==> src/rtl/mem_bus_pkg.sv <==
// rtl/mem_bus_pkg.sv - shared types and constants for on-chip memory bus initiators
package mem_bus_pkg;

   typedef enum logic [1:0] {
      ST_IDLE,
      ST_READ,
      ST_WRITE,
      ST_FINISH
   } dma_state_e;

   localparam logic [3:0] WMASK_FULL = 4'b1111;
   localparam int         WORD_BYTES = 4;

   typedef struct packed {
      logic [31:0] addr;
      logic [31:0] wdata;
      logic [3:0]  wmask;
      logic        wen;
      logic        ren;
   } bus_req_t;

   localparam bus_req_t BUS_REQ_IDLE = '0;

endpackage

==> src/rtl/mem_dma_engine_if.sv <==
// rtl/mem_dma_engine_if.sv - on-chip memory bus signals with initiator/responder views
interface mem_dma_engine_if;

   logic [31:0] addr;
   logic [31:0] wdata;
   logic [3:0]  wmask;
   logic        wen;
   logic        ren;
   logic [31:0] rdata;
   logic        done;

   modport master (
      output addr, wdata, wmask, wen, ren,
      input  rdata, done
   );

   modport slave (
      input  addr, wdata, wmask, wen, ren,
      output rdata, done
   );

endinterface

==> src/rtl/bus_xact_tracker.sv <==
// rtl/bus_xact_tracker.sv - per-request done qualification and timeout counter
module bus_xact_tracker #(
   parameter int TIMEOUT_CYCLES = 64
) (
   input  logic clk,
   input  logic rst,
   input  logic req_start,
   input  logic req_active,
   input  logic done,
   output logic accepted,
   output logic timed_out
);

   localparam int CW = $clog2(TIMEOUT_CYCLES + 1);

   logic [CW-1:0] cnt_q;
   logic [CW-1:0] elapsed;

   // A responder may still be holding done from the previous transaction,
   // so done is never trusted in the first cycle of a request.
   always_comb begin
      elapsed   = req_start ? '0 : cnt_q;
      accepted  = req_active && done && !req_start;
      timed_out = req_active && !accepted && (elapsed == CW'(TIMEOUT_CYCLES - 1));
   end

   always_ff @(posedge clk or posedge rst) begin
      if (rst) begin
         cnt_q <= '0;
      end else if (req_active) begin
         cnt_q <= elapsed + 1'b1;
      end
   end

endmodule

==> src/rtl/mem_dma_engine.sv <==
// rtl/mem_dma_engine.sv - memory bus DMA initiator: block copy or fill of 32-bit words
module mem_dma_engine
   import mem_bus_pkg::*;
#(
   parameter int LEN_BITS       = 16,
   parameter int TIMEOUT_CYCLES = 64
) (
   input  logic                clk,
   input  logic                rst,
   input  logic                start,
   input  logic                fill_mode,
   input  logic [31:0]         src_addr,
   input  logic [31:0]         dst_addr,
   input  logic [LEN_BITS-1:0] len_words,
   input  logic [31:0]         fill_value,
   output logic                busy,
   output logic                finished,
   output logic                error,
   mem_dma_engine_if.master    bus
);

   dma_state_e          state_q, state_n;
   logic [31:0]         src_q, src_n;
   logic [31:0]         dst_q, dst_n;
   logic [LEN_BITS-1:0] len_q, len_n;
   logic [LEN_BITS-1:0] count_q, count_n;
   logic                fill_q, fill_n;
   logic [31:0]         fval_q, fval_n;
   logic [31:0]         buf_q, buf_n;
   logic                error_q, error_n;
   logic                first_q, first_n;
   bus_req_t            req_q, req_n;

   logic                accepted;
   logic                timed_out;

   bus_xact_tracker #(
      .TIMEOUT_CYCLES(TIMEOUT_CYCLES)
   ) u_tracker (
      .clk        (clk),
      .rst        (rst),
      .req_start  (first_q),
      .req_active (req_q.ren | req_q.wen),
      .done       (bus.done),
      .accepted   (accepted),
      .timed_out  (timed_out)
   );

   always_ff @(posedge clk or posedge rst) begin
      if (rst) begin
         state_q <= ST_IDLE;
      end else begin
         state_q <= state_n;
      end
   end

   always_ff @(posedge clk or posedge rst) begin
      if (rst) begin
         src_q   <= '0;
         dst_q   <= '0;
         len_q   <= '0;
         count_q <= '0;
         fill_q  <= 1'b0;
         fval_q  <= '0;
         buf_q   <= '0;
         error_q <= 1'b0;
         first_q <= 1'b0;
         req_q   <= BUS_REQ_IDLE;
      end else begin
         src_q   <= src_n;
         dst_q   <= dst_n;
         len_q   <= len_n;
         count_q <= count_n;
         fill_q  <= fill_n;
         fval_q  <= fval_n;
         buf_q   <= buf_n;
         error_q <= error_n;
         first_q <= first_n;
         req_q   <= req_n;
      end
   end

   always_comb begin
      state_n = state_q;
      src_n   = src_q;
      dst_n   = dst_q;
      len_n   = len_q;
      count_n = count_q;
      fill_n  = fill_q;
      fval_n  = fval_q;
      buf_n   = buf_q;
      error_n = error_q;
      first_n = 1'b0;
      req_n   = BUS_REQ_IDLE;

      case (state_q)
         ST_IDLE: begin
            if (start) begin
               src_n   = src_addr & 32'hffff_fffc;
               dst_n   = dst_addr & 32'hffff_fffc;
               len_n   = len_words;
               count_n = '0;
               fill_n  = fill_mode;
               fval_n  = fill_value;
               error_n = 1'b0;
               if (len_words == '0) begin
                  state_n = ST_FINISH;
               end else begin
                  state_n = fill_mode ? ST_WRITE : ST_READ;
                  first_n = 1'b1;
               end
            end
         end
         ST_READ: begin
            if (timed_out) begin
               error_n = 1'b1;
               state_n = ST_FINISH;
            end else if (accepted) begin
               buf_n   = bus.rdata;
               src_n   = src_q + 32'(WORD_BYTES);
               state_n = ST_WRITE;
               first_n = 1'b1;
            end
         end
         ST_WRITE: begin
            if (timed_out) begin
               error_n = 1'b1;
               state_n = ST_FINISH;
            end else if (accepted) begin
               dst_n   = dst_q + 32'(WORD_BYTES);
               count_n = count_q + 1'b1;
               if (count_n == len_q) begin
                  state_n = ST_FINISH;
               end else begin
                  // Fill stays in WRITE; first_n re-arms the stale-done guard.
                  state_n = fill_q ? ST_WRITE : ST_READ;
                  first_n = 1'b1;
               end
            end
         end
         ST_FINISH: begin
            state_n = ST_IDLE;
         end
         default: begin
            state_n = ST_IDLE;
         end
      endcase

      // Bus request is built from the next state so it is registered and
      // holds steady for the whole request.
      if (state_n == ST_READ) begin
         req_n.ren  = 1'b1;
         req_n.addr = src_n;
      end else if (state_n == ST_WRITE) begin
         req_n.wen   = 1'b1;
         req_n.addr  = dst_n;
         req_n.wdata = fill_n ? fval_n : buf_n;
         req_n.wmask = WMASK_FULL;
      end
   end

   assign busy      = (state_q != ST_IDLE);
   assign finished  = (state_q == ST_FINISH);
   assign error     = error_q;

   assign bus.addr  = req_q.addr;
   assign bus.wdata = req_q.wdata;
   assign bus.wmask = req_q.wmask;
   assign bus.wen   = req_q.wen;
   assign bus.ren   = req_q.ren;

endmodule
==> src/flat_wrapper.sv <==
// flat-port wrapper written by rule: the top's interface ports become plain ports
module mem_dma_engine_flat import mem_bus_pkg::*;
#(
   parameter int LEN_BITS       = 16,
   parameter int TIMEOUT_CYCLES = 64
)
  (clk, rst, start, fill_mode, src_addr, dst_addr, len_words, fill_value, busy, finished, error, bus_addr, bus_wdata, bus_wmask, bus_wen, bus_ren, bus_rdata, bus_done);
  mem_dma_engine_if bus_i ();
  input  logic clk;
  input  logic rst;
  input  logic start;
  input  logic fill_mode;
  input  logic [31:0] src_addr;
  input  logic [31:0] dst_addr;
  input  logic [LEN_BITS-1:0] len_words;
  input  logic [31:0] fill_value;
  output logic busy;
  output logic finished;
  output logic error;
  output wire logic [$bits(bus_i.addr)-1:0] bus_addr;
  output wire logic [$bits(bus_i.wdata)-1:0] bus_wdata;
  output wire logic [$bits(bus_i.wmask)-1:0] bus_wmask;
  output wire logic [$bits(bus_i.wen)-1:0] bus_wen;
  output wire logic [$bits(bus_i.ren)-1:0] bus_ren;
  input wire logic [$bits(bus_i.rdata)-1:0] bus_rdata;
  input wire logic [$bits(bus_i.done)-1:0] bus_done;
  assign bus_addr = bus_i.addr;
  assign bus_wdata = bus_i.wdata;
  assign bus_wmask = bus_i.wmask;
  assign bus_wen = bus_i.wen;
  assign bus_ren = bus_i.ren;
  assign bus_i.rdata = bus_rdata;
  assign bus_i.done = bus_done;
  mem_dma_engine #(.LEN_BITS(LEN_BITS), .TIMEOUT_CYCLES(TIMEOUT_CYCLES)) u_core (.clk(clk), .rst(rst), .start(start), .fill_mode(fill_mode), .src_addr(src_addr), .dst_addr(dst_addr), .len_words(len_words), .fill_value(fill_value), .busy(busy), .finished(finished), .error(error), .bus(bus_i));
endmodule
==> config.mk <==
export PLATFORM = ihp-sg13g2
export DESIGN_NAME = mem_dma_engine_flat
export DESIGN_NICKNAME = d
export VERILOG_FILES = /design/src/rtl/mem_bus_pkg.sv /design/src/rtl/mem_dma_engine_if.sv /design/src/rtl/bus_xact_tracker.sv /design/src/rtl/mem_dma_engine.sv /design/src/flat_wrapper.sv
export SDC_FILE = /design/constraint.sdc
export NUM_CORES = 1
export LEC_CHECK = 0
export BUFFER_PORTS_ARGS = -buffer_cell sg13g2_buf_2
export CAP_MARGIN = 30
export CORE_UTILIZATION = 40
export DETAILED_ROUTE_END_ITERATION = 10
export PLACE_DENSITY = 0.67
export SLEW_MARGIN = 20
export SYNTH_ARGS = -nofsm -noshare
export SYNTH_HDL_FRONTEND = slang
export SYNTH_SLANG_ARGS = --single-unit
==> constraint.sdc <==
create_clock -name clk -period 5.8 [get_ports clk]
set_clock_uncertainty 0.15 [all_clocks]
set_input_delay 0.58 -clock clk [delete_from_list [all_inputs] [get_ports clk]]
set_output_delay 0.58 -clock clk [all_outputs]
set_load 0.05 [all_outputs]
==> results of run 1 <==
==> cells in the final DEF (no fill, tap or decap), types with 2 or more instances in the layout <==
| master | instances |
|---|---|
| buf_16 | 32 |
| and4_1 | 8 |
| nand2_1 | 97 |
| xnor2_1 | 13 |
| buf_2 | 217 |
| nand3b_1 | 3 |
| nor4_2 | 2 |
| a21o_1 | 32 |
| nand2b_1 | 20 |
| nand3_1 | 49 |
| and2_1 | 41 |
| o21ai_1 | 96 |
| a21oi_1 | 33 |
| nor3_2 | 30 |
| and3_1 | 20 |
| xor2_1 | 12 |
| nor4_1 | 14 |
| a22oi_1 | 14 |
| mux2_1 | 92 |
| buf_8 | 9 |
| nand4_1 | 31 |
| buf_1 | 106 |
| nor2b_1 | 11 |
| nor2_1 | 117 |
| nor3_1 | 27 |
| or4_1 | 2 |
| a21oi_2 | 2 |
| inv_1 | 52 |
| or3_1 | 9 |
| dfrbpq_1 | 238 |
| or2_1 | 7 |
| a221oi_1 | 16 |
==> per-stage QoR <==
step                total power (µW)  hold slack (ns)  util, %  std cells
finish                          6510            0.121     46.8       1459
global route                    6810            0.132     46.8       1459
CTS                             6530            0.122     46.8       1459
detailed placement              5110            0.115     43.6       1417
global placement                5080            0.110     43.6       1417
floorplan                       4690            0.101        -       1182
==> sequential cells by signal (all words and copies together), names as in the netlist, 2 cells and up <==
register and count:
u_core.buf_q 32, u_core.bus.addr 32, u_core.bus.wdata 32, u_core.dst_q 32, u_core.fval_q 32, u_core.src_q 32
u_core.count_q 16, u_core.len_q 16, u_core.u_tracker.cnt_q 7, u_core.state_q 2
==> per-layer routing <==
metal / routed length, µm / part of all wire, % / track usage, % / vias up
Metal5: 35 / 0.074 / 0 / -
Metal4: 1260 / 2.7 / 0.102 / 2
Metal2: 23700 / 50 / 19.8 / 4427
Metal3: 22200 / 47 / 14.4 / 213
Metal1: - / - / - / 4815
==> power breakdown <==
part           switching (µW)  internal, µW
Combinational            1090           689
Clock                     489           915
Sequential                227          3090
==> area by class of cell <==
| type | count | area [µm²] |
|---|---|---|
| flip-flops and latches | 238 | 11700 |
| multi-input cells | 802 | 8600 |
| clock buffers | 41 | 1660 |
| clock inverters | 1 | 7.26 |
| fillers | 3066 | 28500 |
| inverters | 54 | 328 |
| repair buffers | 323 | 2740 |
==> worst max-delay path: stages (launching register included) <==
cell and delay (ns):
dfrbpq_1 0.27, nand3_1 0.27, buf_1 0.22, nor4_1 0.29, mux2_1 0.24, a221oi_1 0.16
and4_1 0.24, a21oi_2 0.11, inv_4 0.04, nand3_1 0.51, inv_16 0.07, buf_1 0.22
buf_1 0.25, a21o_1 0.19
==> cells by family (layout without fill, tap and decap cells) <==
group | count (synthesis) | in the layout | synth area share [%]
xor gates and xnor gates | 25 | 25 | 1.68
buffers and inverters | 142 | 419 | 6.32
muxes | 92 | 92 | 7.72
DFF | 238 | 238 | 53.9
AOI/OAI and AO/OA | 193 | 193 | 9.20
and+or+nand+nor | 492 | 492 | 21.2
==> how the worst max path moves through the flow <==
stage	slack, ns	endpoint	cells past startpoint	from
final	2.44	u_core.bus.addr[16]	13	u_core.count_q[1]
after global placement	2.49	u_core.bus.addr[16]	13	u_core.count_q[1]
after CTS	2.43	u_core.bus.addr[15]	13	u_core.count_q[1]
after detailed placement	2.47	u_core.bus.addr[15]	12	u_core.count_q[5]
after global routing	2.19	u_core.bus.addr[16]	13	u_core.count_q[1]
after floorplan	0.84	u_core.buf_q[0]	1	rst
==> out/results.txt, run 1 <==
DRT Wirelength = 47200 µm
# Max-Cap Violations = 0
Final worst slack = 2.44 ns
Pwr/cell area = 260 mW/mm²
Vias = 9457
Most frequent cell after synthesis = dfrbpq_1
Worst Path Arrival = 3.37 ns
H-tree lvl count = 3
Cell area after layout = 0.0250 mm²
Nets = 1607
Tap cells = 0
Routed vias/inst = 6.48
Rows = 61
Skew-Pair Late Insertion Delay = 0.29 ns
Die H = 268 µm
Root buf cell = buf_8
Initial Util = 40.5%
Leakage power = 1.94 µW
Pre-CTS setup slack = 2.47 ns
Area of the die = 0.0716 mm²
# resized after CTS = 0
All-layer global routing usage = 8.45%
Router iterations before antenna repair = 4
Critical Path Fanout Max = 8
Antenna cells = 0
Critical path class = reg2reg
Core area = 0.0535 mm²
CTS buffer count = 39
Initial antenna violation count = 0
CP required = 5.82 ns
Die width = 268 µm
GRT overflow = 0
Final hold violations = 0
Routed Antenna Nets = 0
Tightest Pin Transition = 0.660 ns
CTS tree = built
Reg2Reg Depth = 13
Worst VDD drop = 2.89 mV
Post-layout min period = 3.36 ns
Worst setup SP type = flop
Main flop type after synthesis = dfrbpq_1
Worst r2r src = u_core.count_q[1]
Syn Inst Count = 1182
Top post-synthesis cells by count = dfrbpq_1, nor2_1, nand2_1
Status = completed
# DRC = 0
Rel. slew slack = 73.7%
Vias in the first global route = 9845
Dpl hpwl = 37200 µm
RSZ-0062 raised after global routing = no
Setup Buffers After CTS = 0
Max Root-Sink Buffers = 3
First-pass GRT wire length = 70600 µm
Max Clk Rate = 298 MHz
Seq/Total Area, Yosys = 53.9%
Critical path endpoint category = flop
Yosys top cell by area = dfrbpq_1
I/O pin cnt = 222
Initial DRC Count = 508
Sinks on the clock net = 238
Register-to-register setup slack = 2.44 ns
Worst Hold Depth = 2
Synthesized flop and latch total = 238
YS warnings = 1
Max-fanout violation count = 0
Final Cycle Share = 57.8%
R2r endpoint = u_core.bus.addr[16]
Syn Area/Cell = 18.3 µm²
Gp weighted congestion = 0.550
Slew Viols, Final = 0
Synth top area cells = dfrbpq_1, mux2_1, o21ai_1, nor2_1, nand2_1
Layout area overhead = 15.6%
Critical hold path startpoint = u_core.dst_q[0]
Largest net degree at the start of global routing = 9
Final setup fails = 0
Port-buffer cells = 217
Yosys cell types = 39
Hold Path Sink = u_core.dst_q[0]
Post-Route Setup TNS = 0 ns
Post-synth top area share = 53.9%
CTS Hold Bufs = 0
Hold crit path type = reg2reg
Share of layout cells above drive strength 1 = 20.5%
WL per Instance = 32.4 µm
Reg clk slew, reported paths = 0.03 ns
Syn_nets = 1331
DP Area = 0.0233 mm²
Post-Synthesis Cell Area = 0.0216 mm²
Note: power is estimated with default switching activity, not from simulation.
==> inputs of run 2 (changes only) <==
--- a/config.mk
+++ b/config.mk
@@ -5,11 +5,12 @@
 export SDC_FILE = /design/constraint.sdc
 export NUM_CORES = 1
 export LEC_CHECK = 0
+export ABC_AREA = 1
 export BUFFER_PORTS_ARGS = -buffer_cell sg13g2_buf_2
 export CAP_MARGIN = 30
 export CORE_UTILIZATION = 40
 export DETAILED_ROUTE_END_ITERATION = 10
-export PLACE_DENSITY = 0.67
+export PLACE_DENSITY = 0.7
 export SLEW_MARGIN = 20
 export SYNTH_ARGS = -nofsm -noshare
 export SYNTH_HDL_FRONTEND = slang
==> constraint.sdc (replaced) <==
create_clock -name clk -period 2.9 [get_ports clk]
set_clock_uncertainty 0.15 [all_clocks]
set_input_delay 0.29 -clock clk [delete_from_list [all_inputs] [get_ports clk]]
set_output_delay 0.29 -clock clk [all_outputs]
set_load 0.05 [all_outputs]
==> out/results.txt, run 2 <==
Power share of the combinational group = 26.7% (was 27.4%)
Rel. slew slack = 82.3% (was 73.7%)
Post-Route Setup TNS = 0 ns (unchanged)
Hold crit path type = in2reg (was reg2reg)
Root buf cell = buf_8 (unchanged)
Yosys cell types = 32 (was 39)
Top layer in use = Metal5 (unchanged)
Largest net degree at the start of global routing = 9 (unchanged)
Clock power share = 21.7% (was 21.6%)
Most frequent cell after synthesis = nand2_1 (was dfrbpq_1)
Max Clk Rate = 373 MHz (was 298 MHz)
All-layer global routing usage = 8.39% (was 8.45%)
CP Cell Sequence = nand3_1, nor3_2, nand4_1, nor3_2, nand3_1, nor3_2, xnor2_1, xor2_1, nand3_1, buf_4, nand2_1, nand2_1, nand2_2, buf_1, nand3_1, nand2_1 (was nand3_1, buf_1, nor4_1, mux2_1, a221oi_1, and4_1, a21oi_2, inv_4, nand3_1, inv_16, buf_1, buf_1, a21o_1)
Critical path endpoint category = flop (unchanged)
Leakage power = 1.77 µW (was 1.94 µW)
Vias = 9116 (was 9457)
Switch share = 27.8% (about the same)
Post-synth top area share = 57.0% (was 53.9%)
Routed vias/inst = 6.10 (was 6.48)
Utilization after layout = 48.7% (was 46.8%)
Worst setup SP type = flop (unchanged)
Synth top area cells = dfrbpq_1, nand2_1, mux2_1, nand3_1, o21ai_1 (was dfrbpq_1, mux2_1, o21ai_1, nor2_1, nand2_1)
Die width = 261 µm (was 268 µm)
Max-fanout violation count = 0 (unchanged)
DP Area = 0.0227 mm² (was 0.0233 mm²)
RSZ-0062 raised after global routing = no (unchanged)
Tightest Pin Transition = 0.443 ns (was 0.660 ns)
GRT overflow = 0 (unchanged)
YS warnings = 1 (unchanged)
Layout area overhead = 19.8% (was 15.6%)
Seq/Total Area, Yosys = 57.0% (was 53.9%)
CP required = 2.92 ns (was 5.82 ns)
Syn Area/Cell = 17.5 µm² (was 18.3 µm²)
Top post-synthesis cells by count = nand2_1, dfrbpq_1, nand3_1 (was dfrbpq_1, nor2_1, nand2_1)
Share of layout cells above drive strength 1 = 21.9% (was 20.5%)
Multi-input gate area = 0.00768 mm² (was 0.00860 mm²)
Post-layout min period = 2.68 ns (was 3.36 ns)
Tap cells = 0 (unchanged)
Dpl hpwl = 34900 µm (was 37200 µm)
CTS tree = built (unchanged)
Cell area after layout = 0.0245 mm² (was 0.0250 mm²)
Yosys top cell by area = dfrbpq_1 (unchanged)
Reg power frac = 51.6% (was 51.0%)
Critical path's most frequent cell = nand3_1 (was buf_1)
Area of the die = 0.0682 mm² (was 0.0716 mm²)
Status = completed (unchanged)
Die H = 261 µm (was 268 µm)
DRT Wirelength = 44400 µm (was 47200 µm)
Worst-path cell with the longest stage delay = dfrbpq_1 (was nand3_1)
Critical Path Fanout Max = 8 (unchanged)
Top delay family on crit path = simple AND/OR/NAND/NOR gates (unchanged)
Sw Pwr = 3570 µW (was 1810 µW)
Routed Antenna Nets = 0 (unchanged)
Router iterations before antenna repair = 4 (unchanged)
Metal2 Routed Length = 24000 µm (was 23700 µm)
# Max-Cap Violations = 0 (unchanged)
# DRC = 0 (unchanged)
Pwr/cell area = 525 mW/mm² (was 260 mW/mm²)
Synthesized flop and latch total = 238 (unchanged)
CP peak stage delay = 0.26 ns (was 0.51 ns)
Fill count = 2881 (was 3066)
Rows = 59 (was 61)
First-pass GRT wire length = 67200 µm (was 70600 µm)
CTS buffer count = 39 (unchanged)
Final hold violations = 0 (unchanged)
Worst VDD drop = 9.96 mV (was 2.89 mV)
Detail Route Metal3 WL = 19500 µm (was 22200 µm)
Final Cycle Share = 92.4% (was 57.8%)
Skew-Pair Late Insertion Delay = 0.30 ns (was 0.29 ns)
Post-Synthesis Cell Area = 0.0205 mm² (was 0.0216 mm²)
Port-buffer cells = 217 (unchanged)
Syn Inst Count = 1171 (was 1182)
Initial Util = 40.7% (was 40.5%)
Initial antenna violation count = 0 (unchanged)
Gp weighted congestion = 0.524 (was 0.550)
Storage element area = 0.0117 mm² (about the same)
Max Root-Sink Buffers = 3 (unchanged)
Initial DRC Count = 498 (was 508)
Vias in the first global route = 9646 (was 9845)
Slew Viols, Final = 0 (unchanged)
CTS Hold Bufs = 0 (unchanged)
H-tree lvl count = 3 (unchanged)
Pre-CTS setup slack = 0.0225 ns (was 2.47 ns)
Most common cell after layout, fill and taps aside = nand2_1 (was dfrbpq_1)
I/O pin cnt = 222 (unchanged)
Syn_nets = 1320 (was 1331)
Main flop type after synthesis = dfrbpq_1 (unchanged)
Buf/Inv on CP = 2 (was 5)
Final setup fails = 0 (unchanged)
Antenna cells = 0 (unchanged)
Core area = 0.0503 mm² (was 0.0535 mm²)
Sinks on the clock net = 238 (unchanged)
Critical path class = reg2reg (unchanged)
Nets = 1643 (was 1607)
Reg clk slew, reported paths = 0.03 ns (about the same)
Min Hold Slack = 0.0398 ns (was 0.121 ns)
Wire length on Metal4 = 848 µm (was 1260 µm)
Worst Path Arrival = 2.69 ns (was 3.37 ns)
Final worst slack = 0.221 ns (was 2.44 ns)
Pint = 9290 µW (was 4700 µW)
Commonest cells after routing, fill and taps aside = nand2_1, dfrbpq_1, buf_2 (was dfrbpq_1, buf_2, nor2_1)
WL per Instance = 29.7 µm (was 32.4 µm)
run 2: cell types whose count changed after synthesis, moves of 19 or more:
cell and change:
nor2_1 -54, a21oi_2 +27, a21o_1 -24, nor3_2 -26, inv_1 +38, and2_1 -40, nand4_1 -19, nand2_1 +143
nand3_1 +60, o21ai_1 -25, buf_1 -21
run 2: tightest hold or removal path: cells and delay by family:
family	cells	cell delay, ns
compound gates	1	0.06
simple gates	1	0.04
buf+inv	1	0.06
run 2: cell type report:
cell class / instances / area share (%)
inverter: 92 / 2.07
multi-input combinational: 778 / 31.3
clock buffer: 41 / 6.79
timing repair buffer: 345 / 12.2
sequential: 238 / 47.6
clock inverter: 1 / 0.0296
run 2: stage by stage:
stage                     instances  power (µW)
final                          1495       12900
after CTS                      1487       12900
after detailed placement       1445       10000
after global routing           1495       13400
after floorplan                1171        9060
after global placement         1445        9960
run 2: what timing repair did:
| action | 4_1_cts | 5_1_grt |
|---|---|---|
| gates resized for setup | 1 | 9 |
| setup endpoints to repair | 1 | 63 |
| pin swaps | 0 | 4 |
| endpoints found under the hold margin | 0 | 0 |
| setup buffers | 0 | 8 |
run 2: cells by family (layout without fill, tap and decap cells):
| family | count (synthesis) | in the layout | share of synthesized area [%] |
|---|---|---|---|
| and+or+nand+nor | 497 | 497 | 19.9 |
| DFF | 238 | 238 | 57.0 |
| AOI/OAI and AO/OA | 184 | 184 | 9.35 |
| buffers and inverters | 155 | 479 | 5.56 |
| muxes | 74 | 74 | 6.56 |
| xor gates and xnor gates | 23 | 23 | 1.63 |
run 2: worst paths after layout:
path                              startpoint             endpoint  cells after the start  slack, ns
hold / removal                  dst_addr[11]     u_core.dst_q[11]                      3       0.04
hold reg to reg              u_core.dst_q[1]      u_core.dst_q[1]                      1       0.13
min in group asynchronous                rst     u_core.fval_q[0]                      2       0.13
max in group asynchronous                rst  u_core.bus.addr[13]                      6       1.58
setup reg to reg           u_core.count_q[0]  u_core.bus.addr[13]                     16       0.22
setup / recovery           u_core.count_q[0]  u_core.bus.addr[13]                     16       0.22
run 2: routing by layer:
layer   vias up  GRT usage [%]
Metal1     4763              -
Metal2     4199           21.1
Metal3      150           13.3
Metal4        4              0
Metal5        -              0
run 2: power groups by stage:
stage / combinational, µW / clock (µW) / sequential [µW]
6_report: 3430 / 2800 / 6630
3_5_place_dp: 3390 / 0 / 6650
3_3_place_gp: 3320 / 0 / 6640
5_1_grt: 3770 / 2930 / 6720
2_1_floorplan: 2090 / 0 / 6960
4_1_cts: 3400 / 2820 / 6630
==> inputs of run 3 (changes only) <==
--- a/config.mk
+++ b/config.mk
@@ -8,9 +8,11 @@
 export ABC_AREA = 1
 export BUFFER_PORTS_ARGS = -buffer_cell sg13g2_buf_2
 export CAP_MARGIN = 30
+export CELL_PAD_IN_SITES_DETAIL_PLACEMENT = 0
+export CELL_PAD_IN_SITES_GLOBAL_PLACEMENT = 1
 export CORE_UTILIZATION = 40
 export DETAILED_ROUTE_END_ITERATION = 10
-export PLACE_DENSITY = 0.7
+export PLACE_DENSITY = 0.83
 export SLEW_MARGIN = 20
 export SYNTH_ARGS = -nofsm -noshare
 export SYNTH_HDL_FRONTEND = slang
==> out/results.txt, run 3 (synthesized netlist as in run 2, its figures left out) <==
Die width = 261 µm (unchanged)
CP peak stage delay = 0.23 ns (was 0.26 ns)
Leakage power = 1.76 µW (was 1.77 µW)
DRT Wirelength = 44200 µm (was 44400 µm)
All-layer global routing usage = 8.36% (was 8.39%)
Post-Route Setup TNS = 0 ns (unchanged)
Worst Setup EP = u_core.bus.wdata[23] (was u_core.bus.addr[13])
Reg power frac = 51.9% (was 51.6%)
Largest net degree at the start of global routing = 9 (unchanged)
Buf/Inv on CP = 2 (unchanged)
Max-fanout violation count = 0 (unchanged)
Final std cells w/o fill = 1491 (was 1495)
Die H = 261 µm (unchanged)
Max Clk Rate = 372 MHz (was 373 MHz)
Root buf cell = buf_8 (unchanged)
Initial antenna violation count = 0 (unchanged)
Hold crit path type = in2reg (unchanged)
Vias in the first global route = 9489 (was 9646)
RSZ-0062 raised after global routing = no (unchanged)
Switch share = 27.6% (was 27.8%)
GRT overflow = 0 (unchanged)
Worst setup SP type = flop (unchanged)
Share of layout cells above drive strength 1 = 21.7% (was 21.9%)
Critical path endpoint category = flop (unchanged)
Worst VDD drop = 17.0 mV (was 9.96 mV)
Worst r2r src = u_core.count_q[1] (was u_core.count_q[0])
R2r endpoint = u_core.bus.wdata[23] (was u_core.bus.addr[13])
Core area = 0.0503 mm² (unchanged)
Post-layout min period = 2.69 ns (was 2.68 ns)
Vias = 8968 (was 9116)
Dpl hpwl = 34900 µm (about the same)
Final hold violations = 0 (unchanged)
Worst setup path startpoint = u_core.count_q[1] (was u_core.count_q[0])
Initial DRC Count = 391 (was 498)
Overall power = 12800 µW (was 12900 µW)
Status = completed (unchanged)
Most common cell after layout, fill and taps aside = nand2_1 (unchanged)
Pint = 9260 µW (was 9290 µW)
Rows = 59 (unchanged)
Worst Path Arrival = 2.69 ns (about the same)
Initial Util = 40.7% (unchanged)
I/O pin cnt = 222 (unchanged)
Router iterations before antenna repair = 5 (was 4)
Tap cells = 0 (unchanged)
WL per Instance = 29.6 µm (was 29.7 µm)
Routed vias/inst = 6.01 (was 6.10)
Reg2Reg Depth = 16 (unchanged)
Antenna cells = 0 (unchanged)
CTS tree = built (unchanged)
Final worst slack = 0.212 ns (was 0.221 ns)
Wire length on Metal4 = 1130 µm (was 848 µm)
Skew-Pair Late Insertion Delay = 0.29 ns (was 0.30 ns)
H-tree lvl count = 3 (unchanged)
CP required = 2.91 ns (was 2.92 ns)
Routed Antenna Nets = 0 (unchanged)
Crit. path cell count = 16 (unchanged)
CP Cell Sequence = nand3_1, nor3_2, nand4_1, nor3_2, nand3_1, nor3_2, nand3_1, nand3_1, nand2_1, nand3_1, buf_4, nand2_1, a21oi_1, nand2_2, buf_2, a21oi_2 (was nand3_1, nor3_2, nand4_1, nor3_2, nand3_1, nor3_2, xnor2_1, xor2_1, nand3_1, buf_4, nand2_1, nand2_1, nand2_2, buf_1, nand3_1, nand2_1)
Register-to-register setup slack = 0.21 ns (was 0.22 ns)
Max Root-Sink Buffers = 3 (unchanged)
CTS Hold Bufs = 0 (unchanged)
Cells after DPL = 1442 (was 1445)
# DRC = 0 (unchanged)
Critical path class = reg2reg (unchanged)
Sw Pwr = 3530 µW (was 3570 µW)
Layout area overhead = 19.5% (was 19.8%)
Commonest cells after routing, fill and taps aside = nand2_1, dfrbpq_1, buf_2 (unchanged)
Nets = 1639 (was 1643)
Sinks on the clock net = 238 (unchanged)
Tightest Pin Transition = 0.431 ns (was 0.443 ns)
Detail Route Metal3 WL = 19100 µm (was 19500 µm)
Power share of the combinational group = 26.3% (was 26.7%)
Pre-CTS setup slack = 0.0638 ns (was 0.0225 ns)
Metal2 Routed Length = 23900 µm (was 24000 µm)
Clock power share = 21.8% (was 21.7%)
Final Cycle Share = 92.7% (was 92.4%)
Critical path's most frequent cell = nand3_1 (unchanged)
Gp weighted congestion = 0.521 (was 0.524)
First-pass GRT wire length = 66700 µm (was 67200 µm)
Top delay family on crit path = simple AND/OR/NAND/NOR gates (unchanged)
Rel. slew slack = 82.8% (was 82.3%)
Critical Path Fanout Max = 8 (unchanged)
Pwr/cell area = 523 mW/mm² (was 525 mW/mm²)
Reg clk slew, reported paths = 0.02 ns (was 0.03 ns)
Port-buffer cells = 217 (unchanged)
Final setup fails = 0 (unchanged)
CTS buffer count = 39 (unchanged)
Worst-path cell with the longest stage delay = dfrbpq_1 (unchanged)
Slew Viols, Final = 0 (unchanged)
# Max-Cap Violations = 0 (unchanged)
Area of the die = 0.0682 mm² (unchanged)
==> run 3: area by class of cell <==
cell class                      instances  area (µm²)
Timing Repair Buffer                  341        2950
Sequential cell                       238       11700
Fill cell                            2897       25900
Clock buffer                           41        1660
Multi-Input combinational cell        778        7670
Inverter                               92         506
Clock inverter                          1        7.26
==> run 3: how the worst min path moves through the flow <==
stage | to | cells after the start | startpoint
3_5_place_dp | u_core.dst_q[0] | 1 | u_core.dst_q[0]
4_1_cts | u_core.src_q[5] | 3 | src_addr[5]
2_1_floorplan | u_core.dst_q[0] | 1 | u_core.dst_q[0]
5_1_grt | u_core.src_q[13] | 3 | src_addr[13]
3_3_place_gp | u_core.src_q[0] | 1 | u_core.src_q[0]
6_report | u_core.src_q[13] | 3 | src_addr[13]
==> run 3: repair_timing <==
item                                    in CTS  in global routing
gates resized for setup                      0                  5
endpoints found under the setup margin       0                 64
setup buffers                                0                  7
==> run 3: routing by layer <==
| layer | up-vias | GRT usage, % | share of wire, % |
|---|---|---|---|
| Metal5 | - | 0 | 0 |
| Metal4 | 0 | 0.399 | 2.6 |
| Metal3 | 143 | 13.2 | 43 |
| Metal2 | 4073 | 20.7 | 54 |
| Metal1 | 4752 | - | - |
==> run 3: stage by stage <==
| step | utilization (%) | area [µm²] | hold WS, ns |
|---|---|---|---|
| finish | 48.6 | 24500 | 0.0436 |
| global route | 48.6 | 24500 | 0.0153 |
| CTS | 48.5 | 24400 | 0.0124 |
| detailed placement | 45.1 | 22700 | 0.115 |
| global placement | 45.1 | 22700 | 0.114 |
| floorplan | - | 20500 | 0.106 |
==> run 3: worst register-to-register path: cells and delay by family (launching register included) <==
family | cells | stage delay [ns]
AOI/OAI and AO/OA | 2 | 0.24
buffers and inverters | 2 | 0.30
DFF | 1 | 0.23
and+or+nand+nor | 12 | 1.63
==> run 3: power groups by stage <==
| stage | Combinational, µW | Sequential, µW | Clock (µW) |
|---|---|---|---|
| 3_3_place_gp | 3310 | 6650 | 0 |
| 4_1_cts | 3380 | 6640 | 2820 |
| 5_1_grt | 3710 | 6720 | 2940 |
| 2_1_floorplan | 2090 | 6960 | 0 |
| 3_5_place_dp | 3360 | 6660 | 0 |
| 6_report | 3370 | 6640 | 2790 |
